$ cat config.mk
export PLATFORM = asap7
export DESIGN_NAME = ej32_mem_arb_flat
export DESIGN_NICKNAME = d
export VERILOG_FILES = /design/src/rtl/ej32_mem_arb_if.sv /design/src/rtl/ej32_mem_arb.sv /design/src/flat_wrapper.sv
export SDC_FILE = /design/constraint.sdc
export NUM_CORES = 1
export LEC_CHECK = 0
export BUFFER_PORTS_ARGS = -buffer_cell BUFx2_ASAP7_75t_R
export CORE_ASPECT_RATIO = 0.9
export CORE_MARGIN = 1
export CORE_UTILIZATION = 33
export CORNER = BC
export DETAILED_ROUTE_END_ITERATION = 10
export GPL_TIMING_DRIVEN = 1
export PLACE_DENSITY_LB_ADDON = 0.12
export SLEW_MARGIN = 5
export SYNTH_ARGS = -nofsm -noshare
export SYNTH_HDL_FRONTEND = slang
export SYNTH_SLANG_ARGS = --single-unit
$ cat constraint.sdc
# times in ps, capacitances in fF
create_clock -name clk -period 210 [get_ports clk]
set_input_delay 31.5 -clock clk [delete_from_list [all_inputs] [get_ports clk]]
set_output_delay 31.5 -clock clk [all_outputs]
set_load 1 [all_outputs]
$ cat src/rtl/ej32_mem_arb_if.sv
`default_nettype none
// ============================================================================
// ej32_mem_arb_if : core, host and memory-side signals of the eJ32 memory arbiter
// Rev 1.0
// ============================================================================
interface ej32_mem_arb_if #(
  parameter int AW = 17
) ();

  // Core master port
  logic          c_req;
  logic          c_we;
  logic [AW-1:0] c_addr;
  logic [7:0]    c_wdata;
  logic          c_gnt;
  logic          c_rvalid;
  logic [7:0]    c_rdata;
  logic          core_stall;

  // Host master port
  logic          h_req;
  logic          h_we;
  logic [AW-1:0] h_addr;
  logic [7:0]    h_wdata;
  logic          h_gnt;
  logic          h_rvalid;
  logic [7:0]    h_rdata;
  logic          h_hold;
  logic          h_own;

  // Memory port
  logic          m_cs;
  logic          m_we;
  logic [AW-1:0] m_addr;
  logic [7:0]    m_wdata;
  logic [7:0]    m_rdata;

  // Arbiter view
  modport slave (
    input  c_req, c_we, c_addr, c_wdata,
    output c_gnt, c_rvalid, c_rdata, core_stall,
    input  h_req, h_we, h_addr, h_wdata, h_hold,
    output h_gnt, h_rvalid, h_rdata, h_own,
    output m_cs, m_we, m_addr, m_wdata,
    input  m_rdata
  );

  // Requester and memory view
  modport master (
    output c_req, c_we, c_addr, c_wdata,
    input  c_gnt, c_rvalid, c_rdata, core_stall,
    output h_req, h_we, h_addr, h_wdata, h_hold,
    input  h_gnt, h_rvalid, h_rdata, h_own,
    input  m_cs, m_we, m_addr, m_wdata,
    output m_rdata
  );

endinterface
`default_nettype wire

$ cat src/rtl/ej32_mem_arb.sv
`default_nettype none
// ============================================================================
// ej32_mem_arb : single byte-wide memory port shared by eJ32 core and host
// Rev 1.0
// ============================================================================
module ej32_mem_arb #(
  parameter int AW    = 17,
  parameter int BURST = 4
) (
  input  wire logic     clk,
  input  wire logic     rst,
  ej32_mem_arb_if.slave bus
);

  localparam int unsigned     CW        = $clog2(BURST + 1);
  localparam logic [CW-1:0]   BURST_MAX = CW'(BURST);

  typedef enum logic [0:0] {
    ST_ARB  = 1'b0,
    ST_HOLD = 1'b1
  } state_t;

  typedef enum logic [1:0] {
    RD_NONE = 2'd0,
    RD_C    = 2'd1,
    RD_H    = 2'd2
  } rd_own_t;

  state_t        r_state;
  state_t        w_state_nxt;
  logic [CW-1:0] r_burst_cnt;
  logic [CW-1:0] w_burst_nxt;
  rd_own_t       r_rd_own;
  rd_own_t       w_rd_own_nxt;

  logic          w_c_gnt;
  logic          w_h_gnt;
  logic          w_m_we;
  logic [AW-1:0] w_m_addr;
  logic [7:0]    w_m_wdata;

  always_ff @(posedge clk or posedge rst) begin
    if (rst) begin
      r_state     <= ST_ARB;
      r_burst_cnt <= '0;
      r_rd_own    <= RD_NONE;
    end else begin
      r_state     <= w_state_nxt;
      r_burst_cnt <= w_burst_nxt;
      r_rd_own    <= w_rd_own_nxt;
    end
  end

  // Grant decision and next state; reset suppresses every grant in its cycle.
  always_comb begin
    w_c_gnt     = 1'b0;
    w_h_gnt     = 1'b0;
    w_state_nxt = r_state;
    if (!rst) begin
      case (r_state)
        ST_ARB: begin
          if (bus.h_hold) begin
            w_h_gnt     = bus.h_req;
            w_state_nxt = ST_HOLD;
          end else if (bus.c_req && bus.h_req) begin
            if (r_burst_cnt < BURST_MAX) begin
              w_h_gnt = 1'b1;
            end else begin
              w_c_gnt = 1'b1;
            end
          end else begin
            w_c_gnt = bus.c_req;
            w_h_gnt = bus.h_req;
          end
        end
        ST_HOLD: begin
          w_h_gnt = bus.h_req;
          if (!bus.h_hold) begin
            w_state_nxt = ST_ARB;
          end
        end
        default: begin
          w_state_nxt = ST_ARB;
        end
      endcase
    end
  end

  // Counts host grants the core has waited through; saturates so the core slot is guaranteed.
  always_comb begin
    w_burst_nxt = r_burst_cnt;
    if (w_c_gnt || !bus.c_req) begin
      w_burst_nxt = '0;
    end else if (w_h_gnt && (r_burst_cnt < BURST_MAX)) begin
      w_burst_nxt = r_burst_cnt + CW'(1);
    end
  end

  always_comb begin
    w_rd_own_nxt = RD_NONE;
    if (w_c_gnt && !bus.c_we) begin
      w_rd_own_nxt = RD_C;
    end else if (w_h_gnt && !bus.h_we) begin
      w_rd_own_nxt = RD_H;
    end
  end

  always_comb begin
    w_m_we    = 1'b0;
    w_m_addr  = '0;
    w_m_wdata = '0;
    if (w_c_gnt) begin
      w_m_we    = bus.c_we;
      w_m_addr  = bus.c_addr;
      w_m_wdata = bus.c_wdata;
    end else if (w_h_gnt) begin
      w_m_we    = bus.h_we;
      w_m_addr  = bus.h_addr;
      w_m_wdata = bus.h_wdata;
    end
  end

  assign bus.c_gnt      = w_c_gnt;
  assign bus.h_gnt      = w_h_gnt;
  assign bus.core_stall = bus.c_req & ~w_c_gnt & ~rst;
  assign bus.h_own      = (r_state == ST_HOLD);

  assign bus.m_cs       = w_c_gnt | w_h_gnt;
  assign bus.m_we       = w_m_we;
  assign bus.m_addr     = w_m_addr;
  assign bus.m_wdata    = w_m_wdata;

  // Read data is shared by both masters; rvalid tells each one whether it is theirs.
  assign bus.c_rvalid   = (r_rd_own == RD_C);
  assign bus.h_rvalid   = (r_rd_own == RD_H);
  assign bus.c_rdata    = rst ? 8'h00 : bus.m_rdata;
  assign bus.h_rdata    = rst ? 8'h00 : bus.m_rdata;

endmodule
`default_nettype wire

$ cat src/flat_wrapper.sv
// flat-port wrapper written by rule: the top's interface ports become plain ports
module ej32_mem_arb_flat 
#(
  parameter int AW    = 17,
  parameter int BURST = 4
)
  (clk, rst, bus_c_req, bus_c_we, bus_c_addr, bus_c_wdata, bus_c_gnt, bus_c_rvalid, bus_c_rdata, bus_core_stall, bus_h_req, bus_h_we, bus_h_addr, bus_h_wdata, bus_h_hold, bus_h_gnt, bus_h_rvalid, bus_h_rdata, bus_h_own, bus_m_cs, bus_m_we, bus_m_addr, bus_m_wdata, bus_m_rdata);
  ej32_mem_arb_if #(.AW(AW)) bus_i ();
  input  wire logic clk;
  input  wire logic rst;
  input wire logic [$bits(bus_i.c_req)-1:0] bus_c_req;
  input wire logic [$bits(bus_i.c_we)-1:0] bus_c_we;
  input wire logic [$bits(bus_i.c_addr)-1:0] bus_c_addr;
  input wire logic [$bits(bus_i.c_wdata)-1:0] bus_c_wdata;
  output wire logic [$bits(bus_i.c_gnt)-1:0] bus_c_gnt;
  output wire logic [$bits(bus_i.c_rvalid)-1:0] bus_c_rvalid;
  output wire logic [$bits(bus_i.c_rdata)-1:0] bus_c_rdata;
  output wire logic [$bits(bus_i.core_stall)-1:0] bus_core_stall;
  input wire logic [$bits(bus_i.h_req)-1:0] bus_h_req;
  input wire logic [$bits(bus_i.h_we)-1:0] bus_h_we;
  input wire logic [$bits(bus_i.h_addr)-1:0] bus_h_addr;
  input wire logic [$bits(bus_i.h_wdata)-1:0] bus_h_wdata;
  input wire logic [$bits(bus_i.h_hold)-1:0] bus_h_hold;
  output wire logic [$bits(bus_i.h_gnt)-1:0] bus_h_gnt;
  output wire logic [$bits(bus_i.h_rvalid)-1:0] bus_h_rvalid;
  output wire logic [$bits(bus_i.h_rdata)-1:0] bus_h_rdata;
  output wire logic [$bits(bus_i.h_own)-1:0] bus_h_own;
  output wire logic [$bits(bus_i.m_cs)-1:0] bus_m_cs;
  output wire logic [$bits(bus_i.m_we)-1:0] bus_m_we;
  output wire logic [$bits(bus_i.m_addr)-1:0] bus_m_addr;
  output wire logic [$bits(bus_i.m_wdata)-1:0] bus_m_wdata;
  input wire logic [$bits(bus_i.m_rdata)-1:0] bus_m_rdata;
  assign bus_i.c_req = bus_c_req;
  assign bus_i.c_we = bus_c_we;
  assign bus_i.c_addr = bus_c_addr;
  assign bus_i.c_wdata = bus_c_wdata;
  assign bus_c_gnt = bus_i.c_gnt;
  assign bus_c_rvalid = bus_i.c_rvalid;
  assign bus_c_rdata = bus_i.c_rdata;
  assign bus_core_stall = bus_i.core_stall;
  assign bus_i.h_req = bus_h_req;
  assign bus_i.h_we = bus_h_we;
  assign bus_i.h_addr = bus_h_addr;
  assign bus_i.h_wdata = bus_h_wdata;
  assign bus_i.h_hold = bus_h_hold;
  assign bus_h_gnt = bus_i.h_gnt;
  assign bus_h_rvalid = bus_i.h_rvalid;
  assign bus_h_rdata = bus_i.h_rdata;
  assign bus_h_own = bus_i.h_own;
  assign bus_m_cs = bus_i.m_cs;
  assign bus_m_we = bus_i.m_we;
  assign bus_m_addr = bus_i.m_addr;
  assign bus_m_wdata = bus_i.m_wdata;
  assign bus_i.m_rdata = bus_m_rdata;
  ej32_mem_arb #(.AW(AW), .BURST(BURST)) u_core (.clk(clk), .rst(rst), .bus(bus_i));
endmodule
# Yosys cells after proc, flatten, opt, wreduce, memory -nomap -nowiden
# Cells that the tools add are included.
dict set report word_totals {
  register_bits 6
  input_bits 65
  output_inout_bits 49
}
dict set report op_classes {
  n_addsub 1
  order_cmp 1
  n_eq_ne 2
  muxes 22
  bitwise 6
  reduce_logical 9
}
# op n
set ops {}
lappend ops {{17-bit two-way mux} 2}
lappend ops {{8-bit two-way mux} 3}
lappend ops {{1-bit two-way mux} 12}
lappend ops {{3-bit two-way mux} 2}
lappend ops {{1-bit logical AND} 4}
lappend ops {{2-bit two-way mux} 2}
lappend ops {{3-bit by 1-bit adder with 3-bit output (second input constant)} 1}
lappend ops {{1-bit zero test} 3}
lappend ops {{3-bit less-than comparator (second input constant)} 1}
lappend ops {{1-bit inverter} 3}
lappend ops {{1-bit bitwise AND} 2}
lappend ops {{2-bit by 1-bit equality test with 1-bit output (second input constant)} 1}
lappend ops {{2-bit equality test (second input constant)} 1}
lappend ops {{1-bit case mux with 2 select lines} 1}
lappend ops {{2-bit nonzero test} 1}
lappend ops {{1-bit logical OR} 1}
lappend ops {{1-bit bitwise OR} 1}

# Longest topological paths before layout
# Gate-level depths: netlist of the first run.
dict set report logic_depth {
  depth_word 9
  depth_mapped 6
  depth_no_buf 4
}

# Worst setup path before layout of the first run
# Ideal clock, no wire load.
dict set report synth_path {
  path_type {register to output}
  start {register u_core.r_burst_cnt[2]}
  end {output bus_m_addr[10]}
  arrival_time_ps 146.8
  required_ps 178.5
  path_slack_ps 31.7
  path_stages_with_launch 6
  path_buffers 2
  cell_sequence {DFFASRHQNx1 > NAND2x1 > AND5x1 > BUFx6f > BUFx12f > AO22x2}
}
dict set report synth_between {
  elab_chain_len 8
  word_cells_on_any_way 13
  classes_between {order compare (1); mux (12)}
}
# element line
set synth_lines {}
lappend synth_lines {{start: declaration} ej32_mem_arb.sv:31} ;# logic [CW-1:0] r_burst_cnt;
lappend synth_lines {{start signal: assignment} ej32_mem_arb.sv:49} ;# r_burst_cnt <= w_burst_nxt;
lappend synth_lines {{3-bit less-than comparator (*)} ej32_mem_arb.sv:66} ;# if (r_burst_cnt < BURST_MAX) begin
lappend synth_lines {{1-bit two-way mux} ej32_mem_arb.sv:66}
lappend synth_lines {{1-bit two-way mux} ej32_mem_arb.sv:65} ;# end else if (bus.c_req && bus.h_req) begin
lappend synth_lines {{1-bit two-way mux} ej32_mem_arb.sv:62} ;# if (bus.h_hold) begin
lappend synth_lines {{1-bit case mux with 2 select lines} ej32_mem_arb.sv:60} ;# case (r_state)
lappend synth_lines {{1-bit two-way mux} ej32_mem_arb.sv:59} ;# if (!rst) begin
lappend synth_lines {{17-bit two-way mux} ej32_mem_arb.sv:116} ;# end else if (w_h_gnt) begin
lappend synth_lines {{17-bit two-way mux (*)} ej32_mem_arb.sv:112} ;# if (w_c_gnt) begin
lappend synth_lines {{end: declaration} flat_wrapper.sv:30} ;# output wire logic [$bits(bus_i.m_addr)-1:0] bus_m_addr;
# Mark *: on every way between the ends. The rest lies on a longest branch, timed or not.

# Worst setup path after layout of the first run
dict set report layout_path {
  start {register u_core.r_state, in the netlist u_core.bus.h_own}
  end {output bus_m_wdata[2]}
}
dict set report layout_between {
  elab_chain_len 5
  word_cells_on_any_way 7
  classes_between {mux (6); bitwise (1)}
}
# element line
set layout_lines {}
lappend layout_lines {{start: declaration} ej32_mem_arb.sv:29} ;# state_t r_state;
lappend layout_lines {{start signal: assignment} ej32_mem_arb.sv:48} ;# r_state <= w_state_nxt;
lappend layout_lines {{1-bit inverter} ej32_mem_arb.sv:60}
lappend layout_lines {{1-bit case mux with 2 select lines} ej32_mem_arb.sv:60}
lappend layout_lines {{1-bit two-way mux} ej32_mem_arb.sv:59}
lappend layout_lines {{8-bit two-way mux} ej32_mem_arb.sv:116}
lappend layout_lines {{8-bit two-way mux (*)} ej32_mem_arb.sv:112}
lappend layout_lines {{end: declaration} flat_wrapper.sv:31} ;# output wire logic [$bits(bus_i.m_wdata)-1:0] bus_m_wdata;
# Marks and branches as above.

==> impl_metrics.xml, run 1 <==
<?xml version="1.0" encoding="UTF-8"?>
<metrics>
  <group name="routing">
    <metric name="routedLengthm2" unit="microns">140</metric>
    <metric name="dr_wl_m3" unit="microns">180</metric>
    <metric name="detail_route.first_pass.iterations" unit="">2</metric>
    <metric name="post_drt_wl_per_cell" unit="microns">1.80</metric>
    <metric name="drc_errors" unit="">0</metric>
    <metric name="drt_wl_total" unit="microns">435</metric>
    <metric name="antenna_left" unit="">0</metric>
    <metric name="route.m4.wl" unit="microns">51</metric>
    <metric name="route.detailed.vias_per_inst" unit="">5.82</metric>
    <metric name="initialDrtViolationCount" unit="">24</metric>
    <metric name="dr_total_vias" unit="">1403</metric>
  </group>
  <group name="layout">
    <metric name="fillerInstances" unit="">173</metric>
    <metric name="layout.nets" unit="">270</metric>
    <metric name="layout_commonest_cell" unit="">BUFx2</metric>
    <metric name="syn2layout_area_growth" unit="%">88.1</metric>
    <metric name="most-common-layout-cells" unit="">106 x BUFx2, 15 x AO22x1, 15 x BUFx3, 12 x AND2x2, 11 x AO22x2</metric>
    <metric name="antenna_diode_count" unit="">0</metric>
    <metric name="fraction_of_final_layout_cells_with_drive_strength_greater_than_1" unit="%">77.3</metric>
    <metric name="final_cells" unit="">241</metric>
  </group>
  <group name="grt">
    <metric name="first_global_vias" unit="">1379</metric>
    <metric name="grt_first_pass_wirelength" unit="microns">664</metric>
    <metric name="grt.overflow.total" unit="">0</metric>
    <metric name="grt_start_max_net_pins" unit="">17</metric>
    <metric name="grt_usage" unit="%">8.61</metric>
  </group>
  <group name="sta">
    <metric name="hold_viol" unit="">0</metric>
    <metric name="fin_worst_skew" unit="ps">1.11</metric>
    <metric name="rsz0062_at_grt" unit="">true</metric>
    <metric name="max_slew.worst_pin.slew" unit="ps">37.2</metric>
    <metric name="timing.final.crit_share" unit="%">102</metric>
    <metric name="achievable-frequency" unit="MHz">4670</metric>
    <metric name="timing.final.max_slew_violations" unit="">0</metric>
    <metric name="worst_slack" unit="ps">-4.16</metric>
    <metric name="slew_hr" unit="%">88.4</metric>
    <metric name="report.final.setup_viol" unit="">24</metric>
    <metric name="fin_crit" unit="ps">214</metric>
  </group>
  <group name="job">
    <metric name="drv_cap" unit="">0</metric>
  </group>
  <group name="yosys">
    <metric name="ys.flop_type" unit="">DFFASRHQNx1</metric>
    <metric name="postSynthCellCount" unit="">87</metric>
    <metric name="synth_warnings" unit="">1</metric>
    <metric name="post_synth_instance_area" unit="sq um">10.9</metric>
    <metric name="yosysSeqAreaShare" unit="%">20.8</metric>
    <metric name="synthArstFlopShare" unit="%">100</metric>
    <metric name="ys_ff_latch" unit="">6</metric>
    <metric name="postSynthAreaPerCell" unit="sq um">0.126</metric>
    <metric name="yosys.cell_types.count" unit="">24</metric>
  </group>
  <group name="pwr">
    <metric name="ir_drop" unit="uV">1820</metric>
    <metric name="cellPowerDensity" unit="nW/um^2">7570</metric>
    <metric name="p_leak" unit="nW">12.1</metric>
  </group>
  <group name="clocking">
    <metric name="htree_levels" unit="">1</metric>
    <metric name="clk_transition_reported_paths" unit="ps">10</metric>
    <metric name="cts.sink_count" unit="">6</metric>
    <metric name="cts.hold.buffers_added" unit="">0</metric>
    <metric name="cts_root_buf" unit="">BUFx2</metric>
    <metric name="clock_path_buffers" unit="">2</metric>
    <metric name="insertion_delay" unit="ps">27</metric>
    <metric name="cts_inserted_buffers" unit="">3</metric>
    <metric name="cts_tree" unit="">done</metric>
  </group>
  <group name="critical_path">
    <metric name="worst-endpoint-arrival" unit="ps">183</metric>
    <metric name="critical_path_capture_point_type" unit="">primary output</metric>
    <metric name="max_stage_delay" unit="ps">47</metric>
    <metric name="cp_slowest_cell" unit="">DFFASRHQNx1</metric>
    <metric name="timing_worst_setup_path_type" unit="">reg -&gt; out</metric>
    <metric name="critical_path.cell_chain" unit="">INVx2, OR4x1, AND3x2, AO22x1, BUFx2</metric>
    <metric name="critical_path.startpoint_type" unit="">register</metric>
    <metric name="critical_path_peak_fanout" unit="">14</metric>
    <metric name="required" unit="ps">179</metric>
  </group>
  <group name="placement">
    <metric name="globalplace.congestion" unit="">0.512</metric>
    <metric name="numPlacedInstances" unit="">230</metric>
    <metric name="numPortBuffers" unit="">113</metric>
    <metric name="detailedPlace.worstSlack" unit="ps">14.4</metric>
    <metric name="place_hpwl" unit="microns">350</metric>
  </group>
  <group name="floorplan">
    <metric name="die_area" unit="sq um">60.1</metric>
    <metric name="top_level_ports" unit="">114</metric>
    <metric name="die_height" unit="microns">7.46</metric>
    <metric name="initial_utilization" unit="%">35.5</metric>
    <metric name="core_region_area" unit="sq um">30.7</metric>
    <metric name="die_width" unit="microns">8.06</metric>
    <metric name="std_cell_rows" unit="">19</metric>
  </group>
  <group name="outcome">
    <metric name="failed_checks" unit="">setup timing</metric>
    <metric name="status" unit="">complete, but fails checks</metric>
  </group>
  <group name="hold_path">
    <metric name="hp-class" unit="">in -&gt; async</metric>
  </group>
</metrics>
where the power goes:
part / total, mW / internal, mW / switching (mW) / leakage, nW
Combinational: 0.0889 / 0.0563 / 0.0326 / 11.4
Sequential: 0.0311 / 0.0295 / 0.00164 / 0.627
Clock: 0.0355 / 0.0190 / 0.0165 / 0.130
per-layer routing:
metal	up-vias	global-route usage (%)	part of all wire, %
M2	664	16.3	32
M1	533	-	-
M5	0	6.77	14
M4	73	4.94	12
M7	-	0	0
M6	0	0	0
M3	133	15.1	41
final timing paths:
path                                                   startpoint                           endpoint  slack [ps]  cells after the start
worst min register to register  u_core.r_burst_cnt[0]$_DFFE_PP0P_  u_core.r_burst_cnt[0]$_DFFE_PP0P_          65                      2
max in group asynchronous                                     rst       u_core.r_rd_own[0]$_DFF_PP0_         154                      3
worst min-delay path                                          rst       u_core.bus.h_own$_DFFE_PP0N_          11                      2
min in group clk                                         bus_c_we       u_core.r_rd_own[0]$_DFF_PP0_          12                      2
worst max-delay path                 u_core.bus.h_own$_DFFE_PP0N_                     bus_m_wdata[2]          -4                      5
worst max register to register       u_core.bus.h_own$_DFFE_PP0N_  u_core.r_burst_cnt[2]$_DFFE_PP0P_          39                      6
state kept, by name (all words and copies together) (netlist names):
signal / count
u_core.r_rd_own: 2
u_core.r_burst_cnt: 3
u_core.bus.h_own: 1
final cells by class:
type,instances,area [sq um],area share [%]
timing repair buffer,122,9.35,45.5
multi-input combinational,56,6.84,33.3
sequential,6,2.27,11.1
tap,38,1.11,5.39
inverter,10,0.496,2.41
tie,6,0.262,1.28
clock buffer,3,0.219,1.06
worst max-delay path, delay by kind of cell, from the launching register on:
| kind | cells | cell delay (ps) |
|---|---|---|
| DFF | 1 | 47 |
| and+or+nand+nor | 2 | 58 |
| AOI/OAI and AO/OA | 1 | 25 |
| buffers and inverters | 2 | 23 |
what timing repair did:
| item | 4_1_cts | 5_1_grt |
|---|---|---|
| pin swaps | 3 | 2 |
| endpoints found under the setup margin | 27 | 27 |
| setup buffers | 4 | 0 |
| gates resized for setup | 9 | 10 |
| gates cloned | 4 | 0 |
through the flow:
stage	hold slack, ps	setup TNS (ps)	utilization, %	area, sq um	power [mW]
2_1_floorplan	27.2	0	-	11.1	0.0721
3_3_place_gp	40.8	0	62.0	19.1	0.114
3_5_place_dp	41.1	0	62.0	19.1	0.115
4_1_cts	9.73	-3.73	66.3	20.4	0.155
5_1_grt	10.2	-158	66.8	20.5	0.161
6_report	11.0	-50.4	66.8	20.5	0.156
kinds of logic after synthesis:
group / count (synthesis) / share of synthesized area (%)
AOI/OAI and AO/OA: 29 / 36.2
buffers and inverters: 25 / 19.6
and+or+nand+nor: 24 / 20.0
DFF: 6 / 20.8
xor gates and xnor gates: 2 / 2.94
other: 1 / 0.401
Yosys cell counts, types with 2 or more instances:
library cell,instances,area [sq um]
AO22x1,15,1.97
INVx1,8,0.350
BUFx2,9,0.656
AND3x1,3,0.262
AO22x2,11,1.60
AND4x1,2,0.204
AND2x2,12,1.05
DFFASRHQNx1,6,2.27
BUFx12f,2,0.525
XNOR2x2,2,0.321
NOR2x1,2,0.175
BUFx6f,2,0.292
BUFx3,2,0.175
Note: power is estimated with default switching activity, not from simulation.
==> run 2, diff against run 1 <==
--- a/config.mk
+++ b/config.mk
@@ -5,14 +5,16 @@
 export SDC_FILE = /design/constraint.sdc
 export NUM_CORES = 1
 export LEC_CHECK = 0
+export ABC_AREA = 1
 export BUFFER_PORTS_ARGS = -buffer_cell BUFx2_ASAP7_75t_R
 export CORE_ASPECT_RATIO = 0.9
 export CORE_MARGIN = 1
-export CORE_UTILIZATION = 33
+export CORE_UTILIZATION = 35
 export CORNER = BC
 export DETAILED_ROUTE_END_ITERATION = 10
 export GPL_TIMING_DRIVEN = 1
 export PLACE_DENSITY_LB_ADDON = 0.12
+export SETUP_SLACK_MARGIN = 2.0
 export SLEW_MARGIN = 5
 export SYNTH_ARGS = -nofsm -noshare
 export SYNTH_HDL_FRONTEND = slang
==> run 2 against run 1 <==
Effect of this change: the run now ends clean; worst hold slack better by 4.1 ps; largest power group unchanged; register-to-register slack better by 6 ps; critical endpoint is now bus_m_addr[12]; flip-flop and latch count is the same; design area up 54%; cell count grew 33%; first-iteration DRC count grew 29%; via count up 17%; synthesized cell count up 72%; count of clock-buffer cells in the layout unchanged; utilization is 10 points lower; wire length increased by 9.7%.
==> impl_metrics.xml, run 2 <==
<?xml version="1.0" encoding="UTF-8"?>
<metrics>
  <group name="placement">
    <metric name="detailedPlace.worstSlack" unit="ps">18.3</metric>
    <metric name="place_hpwl" unit="microns">402</metric>
    <metric name="numPlacedInstances" unit="">306</metric>
    <metric name="placement.cell_area" unit="sq um">28.1</metric>
    <metric name="globalplace.congestion" unit="">0.529</metric>
    <metric name="numPortBuffers" unit="">113</metric>
  </group>
  <group name="clocking">
    <metric name="clock_path_buffers" unit="">2</metric>
    <metric name="cts_tree" unit="">done</metric>
    <metric name="clk_transition_reported_paths" unit="ps">9</metric>
    <metric name="cts.sink_count" unit="">6</metric>
    <metric name="cts_root_buf" unit="">BUFx2</metric>
    <metric name="htree_levels" unit="">1</metric>
    <metric name="insertion_delay" unit="ps">26</metric>
    <metric name="cts_inserted_buffers" unit="">3</metric>
  </group>
  <group name="layout">
    <metric name="layout_commonest_cell" unit="">BUFx2</metric>
    <metric name="most-common-layout-cells" unit="">105 x BUFx2, 44 x NAND2x2, 17 x NAND2x1, 17 x BUFx3, 16 x NAND3x1</metric>
    <metric name="layout.nets" unit="">336</metric>
    <metric name="fraction_of_final_layout_cells_with_drive_strength_greater_than_1" unit="%">77.3</metric>
    <metric name="final_area" unit="sq um">31.7</metric>
    <metric name="final_cells" unit="">321</metric>
    <metric name="syn2layout_area_growth" unit="%">56.1</metric>
    <metric name="regMostFlops" unit="">u_core.r_burst_cnt</metric>
    <metric name="fillerInstances" unit="">322</metric>
    <metric name="antenna_diode_count" unit="">0</metric>
    <metric name="largest_reg_flops" unit="">3</metric>
  </group>
  <group name="yosys">
    <metric name="ys_ff_latch" unit="">6</metric>
    <metric name="cell_types_with_the_highest_counts_after_synthesis" unit="">40 x NAND2x2, 26 x NAND3x1, 21 x NAND2x1</metric>
    <metric name="synth-simple-area-share" unit="%">68.9</metric>
    <metric name="post_synth_instance_area" unit="sq um">20.3</metric>
    <metric name="yosys.cell_types.count" unit="">23</metric>
    <metric name="most_area_consuming_cells_after_synthesis" unit="">NAND2x2 29%, NAND3x1 21%, DFFASRHQNx1 11%</metric>
    <metric name="synthArstFlopShare" unit="%">100</metric>
    <metric name="synth-compound-area-share" unit="%">3.16</metric>
    <metric name="synth_warnings" unit="">1</metric>
    <metric name="netlist.top_cell.by_area" unit="">NAND2x2</metric>
    <metric name="postSynthCellCount" unit="">150</metric>
    <metric name="synth_xor_xnor_area_share" unit="%">0.790</metric>
    <metric name="postSynthAreaPerCell" unit="sq um">0.135</metric>
    <metric name="yosysSeqAreaShare" unit="%">11.2</metric>
    <metric name="ys.flop_type" unit="">DFFASRHQNx1</metric>
    <metric name="synth_most_common_cell" unit="">NAND2x2</metric>
    <metric name="synth_adder_area_share" unit="%">0</metric>
    <metric name="synth_comb_area_leader" unit="">simple AND/OR/NAND/NOR gates</metric>
    <metric name="synthDominantCellAreaShare" unit="%">28.7</metric>
  </group>
  <group name="sta">
    <metric name="rsz0062_at_grt" unit="">true</metric>
    <metric name="hold_viol" unit="">0</metric>
    <metric name="fin_crit" unit="ps">209</metric>
    <metric name="max_slew.worst_pin.slew" unit="ps">110</metric>
    <metric name="achievable-frequency" unit="MHz">4780</metric>
    <metric name="timing.final.crit_share" unit="%">99.7</metric>
    <metric name="fin_tns_setup" unit="ps">0</metric>
    <metric name="timing.final.max_slew_violations" unit="">0</metric>
    <metric name="finalHoldWorstSlack" unit="ps">15.1</metric>
    <metric name="report.final.setup_viol" unit="">0</metric>
    <metric name="slew_hr" unit="%">65.5</metric>
    <metric name="fin_worst_skew" unit="ps">1.05</metric>
    <metric name="worst_slack" unit="ps">0.620</metric>
  </group>
  <group name="pwr">
    <metric name="p_leak" unit="nW">21.9</metric>
    <metric name="cellPowerDensity" unit="nW/um^2">6650</metric>
    <metric name="ir_drop" unit="uV">1610</metric>
  </group>
  <group name="routing">
    <metric name="post_drt_wl_per_cell" unit="microns">1.49</metric>
    <metric name="routedLengthm2" unit="microns">151</metric>
    <metric name="drt_wl_total" unit="microns">477</metric>
    <metric name="initialDrtViolationCount" unit="">31</metric>
    <metric name="dr_total_vias" unit="">1647</metric>
    <metric name="drc_errors" unit="">0</metric>
    <metric name="antenna_left" unit="">0</metric>
    <metric name="route.detailed.vias_per_inst" unit="">5.13</metric>
    <metric name="route.m4.wl" unit="microns">52</metric>
    <metric name="detail_route.first_pass.iterations" unit="">4</metric>
    <metric name="dr_wl_m3" unit="microns">210</metric>
  </group>
  <group name="critical_path">
    <metric name="critical_path_capture_point_type" unit="">primary output</metric>
    <metric name="critical_path.startpoint_type" unit="">register</metric>
    <metric name="critical_path_peak_fanout" unit="">8</metric>
    <metric name="timing_worst_setup_path_type" unit="">reg -&gt; out</metric>
    <metric name="required" unit="ps">179</metric>
    <metric name="worst-endpoint-arrival" unit="ps">178</metric>
  </group>
  <group name="grt">
    <metric name="grt_usage" unit="%">6.25</metric>
    <metric name="grt_first_pass_wirelength" unit="microns">756</metric>
    <metric name="grt.overflow.total" unit="">0</metric>
    <metric name="first_global_vias" unit="">1693</metric>
    <metric name="grt_start_max_net_pins" unit="">29</metric>
  </group>
  <group name="floorplan">
    <metric name="top_level_ports" unit="">114</metric>
    <metric name="die_height" unit="microns">9.23</metric>
    <metric name="die_area" unit="sq um">92.5</metric>
    <metric name="initial_utilization" unit="%">36.2</metric>
    <metric name="die_width" unit="microns">10.0</metric>
    <metric name="std_cell_rows" unit="">26</metric>
    <metric name="core_region_area" unit="sq um">56.1</metric>
  </group>
  <group name="job">
    <metric name="drv_cap" unit="">0</metric>
  </group>
  <group name="outcome">
    <metric name="status" unit="">finished, final reports clean</metric>
  </group>
  <group name="hold_path">
    <metric name="hp-class" unit="">in -&gt; reg</metric>
  </group>
</metrics>
run 2: cell count changes after synthesis, sizes merged, moves of 4 or more:
cell	change
AND3	-4
AO22	-26
NAND2	+60
NAND3	+27
NOR2	+7
run 2: metrics by stage:
stage	power, mW	utilization, %
4_1_cts	0.203	53.9
3_5_place_dp	0.158	50.1
6_report	0.211	56.5
5_1_grt	0.220	56.5
2_1_floorplan	0.112	-
3_3_place_gp	0.158	50.1
run 2: logic make-up (layout without fill, tap and decap cells):
| group | after synthesis | in the layout |
|---|---|---|
| compound gates | 6 | 6 |
| simple gates | 108 | 108 |
| other cells | 1 | 6 |
| flops | 6 | 6 |
| buf+inv | 28 | 142 |
| xor+xnor | 1 | 1 |
run 2: worst paths after layout:
| check | cells after the start | slack (ps) | from | endpoint |
|---|---|---|---|---|
| worst max-delay path | 7 | 0.6 | u_core.r_burst_cnt[2]$_DFFE_PP0P_ | bus_m_addr[12] |
| worst min-delay path | 2 | 15 | bus_h_we | u_core.r_rd_own[1]$_DFF_PP0_ |
| worst max register to register | 8 | 45 | u_core.bus.h_own$_DFFE_PP0N_ | u_core.r_burst_cnt[1]$_DFFE_PP0P_ |
| worst min register to register | 2 | 49 | u_core.r_burst_cnt[0]$_DFFE_PP0P_ | u_core.r_burst_cnt[1]$_DFFE_PP0P_ |
| max in group asynchronous | 3 | 165 | rst | u_core.r_rd_own[0]$_DFF_PP0_ |
| min in group asynchronous | 3 | 30 | rst | u_core.bus.h_own$_DFFE_PP0N_ |
run 2: layout make-up:
type,count,area [sq um],share of cell area [%]
Sequential cell,6,2.27,7.17
Tap cell,52,1.52,4.78
Tie cell,6,0.262,0.828
Timing Repair Buffer,125,10.0,31.6
Timing Repair inverter,3,0.365,1.15
Multi-Input combinational cell,115,16.3,51.5
Inverter,11,0.700,2.21
Clock buffer,3,0.219,0.690
run 2: critical path: stages, from the launching register on:
cell,delay [ps]
DFFASRHQNx1,49
INVx2,11
NAND2x1,7
OA21x2,26
BUFx6f,24
NAND2x2,14
NAND2x2,6
BUFx3,13
run 2: timing repair:
item,4_1_cts,5_1_grt
setup endpoints to repair,28,28
resized for setup,13,28
endpoints found under the hold margin,0,0
hold buffers,0,0
gates cloned,3,1
pin swaps,1,7
setup buffers,6,2
run 2: layer usage:
metal / track usage (%) / up-vias / share of wire, %
M7: 0 / - / 0
M6: 0 / 0 / 0
M5: 5.12 / 0 / 13
M4: 2.09 / 83 / 11
M3: 11.1 / 127 / 44
M2: 12.5 / 761 / 32
M1: - / 676 / -
run 2: power breakdown:
group	leakage, nW	total [mW]	switching (mW)	internal (mW)
Combinational	21.2	0.147	0.0792	0.0678
Clock	0.130	0.0328	0.0139	0.0189
Sequential	0.626	0.0311	0.00180	0.0293
Total	21.9	0.211	0.0949	0.116
==> run 3, diff against run 2 <==
--- a/config.mk
+++ b/config.mk
@@ -5,12 +5,13 @@
 export SDC_FILE = /design/constraint.sdc
 export NUM_CORES = 1
 export LEC_CHECK = 0
-export ABC_AREA = 1
+export ABC_AREA = 0
 export BUFFER_PORTS_ARGS = -buffer_cell BUFx2_ASAP7_75t_R
 export CORE_ASPECT_RATIO = 0.9
 export CORE_MARGIN = 1
-export CORE_UTILIZATION = 35
+export CORE_UTILIZATION = 33
 export CORNER = BC
+export CTS_CLUSTER_DIAMETER = 10
 export DETAILED_ROUTE_END_ITERATION = 10
 export GPL_TIMING_DRIVEN = 1
 export PLACE_DENSITY_LB_ADDON = 0.12
==> run 3 against run 2 <==
Effect of this change: the flow now finishes with violations (setup timing); largest power group unchanged; register-to-register slack got worse by 4 ps; worst hold slack got worse by 3.0 ps; critical path depth fell by 2; clock skew increased by 0.27 ps; design area fell by 32%.
==> impl_metrics.xml, run 3 (synthesis gave the netlist of run 1 again) <==
<?xml version="1.0" encoding="UTF-8"?>
<metrics>
  <group name="critical_path">
    <metric name="timing_worst_setup_path_type" unit="">reg -&gt; out</metric>
    <metric name="cp_slowest_cell" unit="">DFFASRHQNx1</metric>
    <metric name="critical_path.cell_chain" unit="">INVx2, OR4x2, AND3x4, AO22x2, BUFx3</metric>
    <metric name="critical_path_peak_fanout" unit="">8</metric>
    <metric name="required" unit="ps">179</metric>
    <metric name="worst-r2r-setup-slack" unit="ps">41</metric>
    <metric name="max_stage_delay" unit="ps">47</metric>
    <metric name="reg2reg_to" unit="">u_core.r_burst_cnt[2]$_DFFE_PP0P_</metric>
    <metric name="critical_path_capture_point_type" unit="">primary output</metric>
    <metric name="critical_path.startpoint_type" unit="">register</metric>
    <metric name="critPathTopFamily" unit="">simple AND/OR/NAND/NOR gates</metric>
    <metric name="beginning_of_the_worst_register_to_register_path" unit="">u_core.r_burst_cnt[2]$_DFFE_PP0P_</metric>
    <metric name="timing.critical_path.buf_inv" unit="">2</metric>
    <metric name="worst-endpoint-arrival" unit="ps">179</metric>
    <metric name="worstRegToRegCells" unit="">6</metric>
  </group>
  <group name="sta">
    <metric name="hold_viol" unit="">0</metric>
    <metric name="max_slew.worst_pin.slew" unit="ps">53.7</metric>
    <metric name="achievable-frequency" unit="MHz">4760</metric>
    <metric name="slew_hr" unit="%">83.2</metric>
    <metric name="worst_slack" unit="ps">-0.102</metric>
    <metric name="timing.final.max_slew_violations" unit="">0</metric>
    <metric name="fin_tns_setup" unit="ps">-0.240</metric>
    <metric name="fin_crit" unit="ps">210</metric>
    <metric name="report.final.setup_viol" unit="">4</metric>
    <metric name="finalHoldWorstSlack" unit="ps">12.1</metric>
    <metric name="timing.final.crit_share" unit="%">100</metric>
    <metric name="rsz0062_at_grt" unit="">true</metric>
    <metric name="fin_worst_skew" unit="ps">1.32</metric>
  </group>
  <group name="clocking">
    <metric name="cts_root_buf" unit="">BUFx2</metric>
    <metric name="htree_levels" unit="">1</metric>
    <metric name="clk_transition_reported_paths" unit="ps">10</metric>
    <metric name="cts.sink_count" unit="">6</metric>
    <metric name="cts_inserted_buffers" unit="">3</metric>
    <metric name="clock_path_buffers" unit="">2</metric>
    <metric name="insertion_delay" unit="ps">27</metric>
    <metric name="cts_tree" unit="">done</metric>
  </group>
  <group name="grt">
    <metric name="grt_usage" unit="%">8.92</metric>
    <metric name="grt_first_pass_wirelength" unit="microns">684</metric>
    <metric name="grt_start_max_net_pins" unit="">17</metric>
    <metric name="grt.overflow.total" unit="">0</metric>
    <metric name="first_global_vias" unit="">1424</metric>
  </group>
  <group name="routing">
    <metric name="post_drt_wl_per_cell" unit="microns">1.88</metric>
    <metric name="drt_wl_total" unit="microns">461</metric>
    <metric name="initialDrtViolationCount" unit="">12</metric>
    <metric name="route.detailed.vias_per_inst" unit="">5.96</metric>
    <metric name="antenna_left" unit="">0</metric>
    <metric name="drc_errors" unit="">0</metric>
    <metric name="detail_route.first_pass.iterations" unit="">2</metric>
    <metric name="dr_total_vias" unit="">1461</metric>
  </group>
  <group name="pwr">
    <metric name="p_leak" unit="nW">13.3</metric>
    <metric name="finalPower" unit="mW">0.163</metric>
    <metric name="cellPowerDensity" unit="nW/um^2">7620</metric>
    <metric name="ir_drop" unit="uV">1900</metric>
  </group>
  <group name="layout">
    <metric name="largest_reg_flops" unit="">3</metric>
    <metric name="regMostFlops" unit="">u_core.r_burst_cnt</metric>
    <metric name="final_cells" unit="">245</metric>
    <metric name="layout_commonest_cell" unit="">BUFx2</metric>
    <metric name="antenna_diode_count" unit="">0</metric>
    <metric name="syn2layout_area_growth" unit="%">96.4</metric>
    <metric name="most-common-layout-cells" unit="">94 x BUFx2, 29 x BUFx3, 16 x AO22x2, 12 x AND2x2, 10 x AO22x1</metric>
    <metric name="layout.nets" unit="">274</metric>
    <metric name="fraction_of_final_layout_cells_with_drive_strength_greater_than_1" unit="%">80.7</metric>
  </group>
  <group name="hold_path">
    <metric name="whs_path_depth" unit="">2</metric>
    <metric name="hold_start" unit="">bus_c_we</metric>
    <metric name="hp-class" unit="">in -&gt; reg</metric>
    <metric name="hold-path-endpoint" unit="">u_core.r_rd_own[0]$_DFF_PP0_</metric>
  </group>
  <group name="outcome">
    <metric name="failed_checks" unit="">setup timing</metric>
    <metric name="status" unit="">complete, but fails checks</metric>
  </group>
  <group name="placement">
    <metric name="numPortBuffers" unit="">113</metric>
    <metric name="detailedPlace.worstSlack" unit="ps">14.4</metric>
    <metric name="place_hpwl" unit="microns">350</metric>
    <metric name="numPlacedInstances" unit="">230</metric>
    <metric name="globalplace.congestion" unit="">0.512</metric>
  </group>
  <group name="floorplan">
    <metric name="die_height" unit="microns">7.46</metric>
    <metric name="std_cell_rows" unit="">19</metric>
    <metric name="core_region_area" unit="sq um">30.7</metric>
    <metric name="die_width" unit="microns">8.06</metric>
    <metric name="initial_utilization" unit="%">35.5</metric>
    <metric name="die_area" unit="sq um">60.1</metric>
    <metric name="top_level_ports" unit="">114</metric>
  </group>
  <group name="job">
    <metric name="drv_cap" unit="">0</metric>
  </group>
</metrics>
[run 3: cell count changes in the layout (fill, tap and decap cells not counted), sizes merged, moves of 2 or more]
| cell | before | now |
|---|---|---|
| OA21 | 2 | 0 |
| AND3 | 0 | 7 |
| AO22 | 0 | 26 |
| AND4 | 0 | 2 |
| INV | 14 | 10 |
| XNOR2 | 0 | 2 |
| NAND2 | 61 | 1 |
| OAI21 | 2 | 0 |
| NAND3 | 27 | 0 |
| NOR2 | 9 | 2 |
[run 3: power breakdown]
group / switching (mW) / leakage [nW] / internal (mW)
combinational: 0.0347 / 12.6 / 0.0616
sequential: 0.00163 / 0.627 / 0.0295
clock: 0.0169 / 0.130 / 0.0190
total: 0.0533 / 13.3 / 0.110
[run 3: area by class of cell]
class	instances	area, sq um
tie cells	6	0.262
multi-input cells	58	7.33
well taps	38	1.11
repair buffers	124	9.75
inverters	10	0.496
flip-flops and latches	6	2.27
fillers	160	9.30
clock buffers	3	0.219
[run 3: metrics by stage]
stage	instance area (sq um)	utilization, %
2_1_floorplan	11.1	-
3_3_place_gp	19.1	62.0
3_5_place_dp	19.1	62.0
4_1_cts	20.9	68.1
5_1_grt	21.4	69.7
6_report	21.4	69.7
[run 3: metal layers]
layer | global-route usage [%] | vias to the layer above | part of all wire [%] | wire [microns]
M7 | 0 | - | 0 | 0
M6 | 0 | 0 | 0 | 0
M5 | 6.77 | 0 | 13 | 61
M4 | 4.74 | 73 | 11 | 49
M3 | 16.1 | 144 | 42 | 195
M2 | 16.8 | 699 | 33 | 154
M1 | - | 545 | - | -
[run 3: repair_timing]
| item | CTS | global route |
|---|---|---|
| setup buffers | 5 | 1 |
| hold buffers | 0 | 0 |
| endpoints found under the setup margin | 27 | 27 |
| cloned | 6 | 0 |
| gates resized for setup | 19 | 22 |
| pin swaps | 12 | 13 |
[run 3: worst max-delay path by stage]
stage / startpoint / to / slack, ps / cells after the start
after floorplan: u_core.r_burst_cnt[2]$_DFFE_PP0P_ / bus_m_addr[10] / 32 / 5
after global placement: bus_c_req / bus_m_addr[2] / 18 / 6
after detailed placement: bus_c_req / bus_m_addr[1] / 14 / 6
after CTS: u_core.bus.h_own$_DFFE_PP0N_ / bus_m_wdata[7] / 1 / 5
after global routing: u_core.bus.h_own$_DFFE_PP0N_ / bus_m_wdata[5] / -5 / 5
final: u_core.bus.h_own$_DFFE_PP0N_ / bus_m_wdata[7] / -0.1 / 5
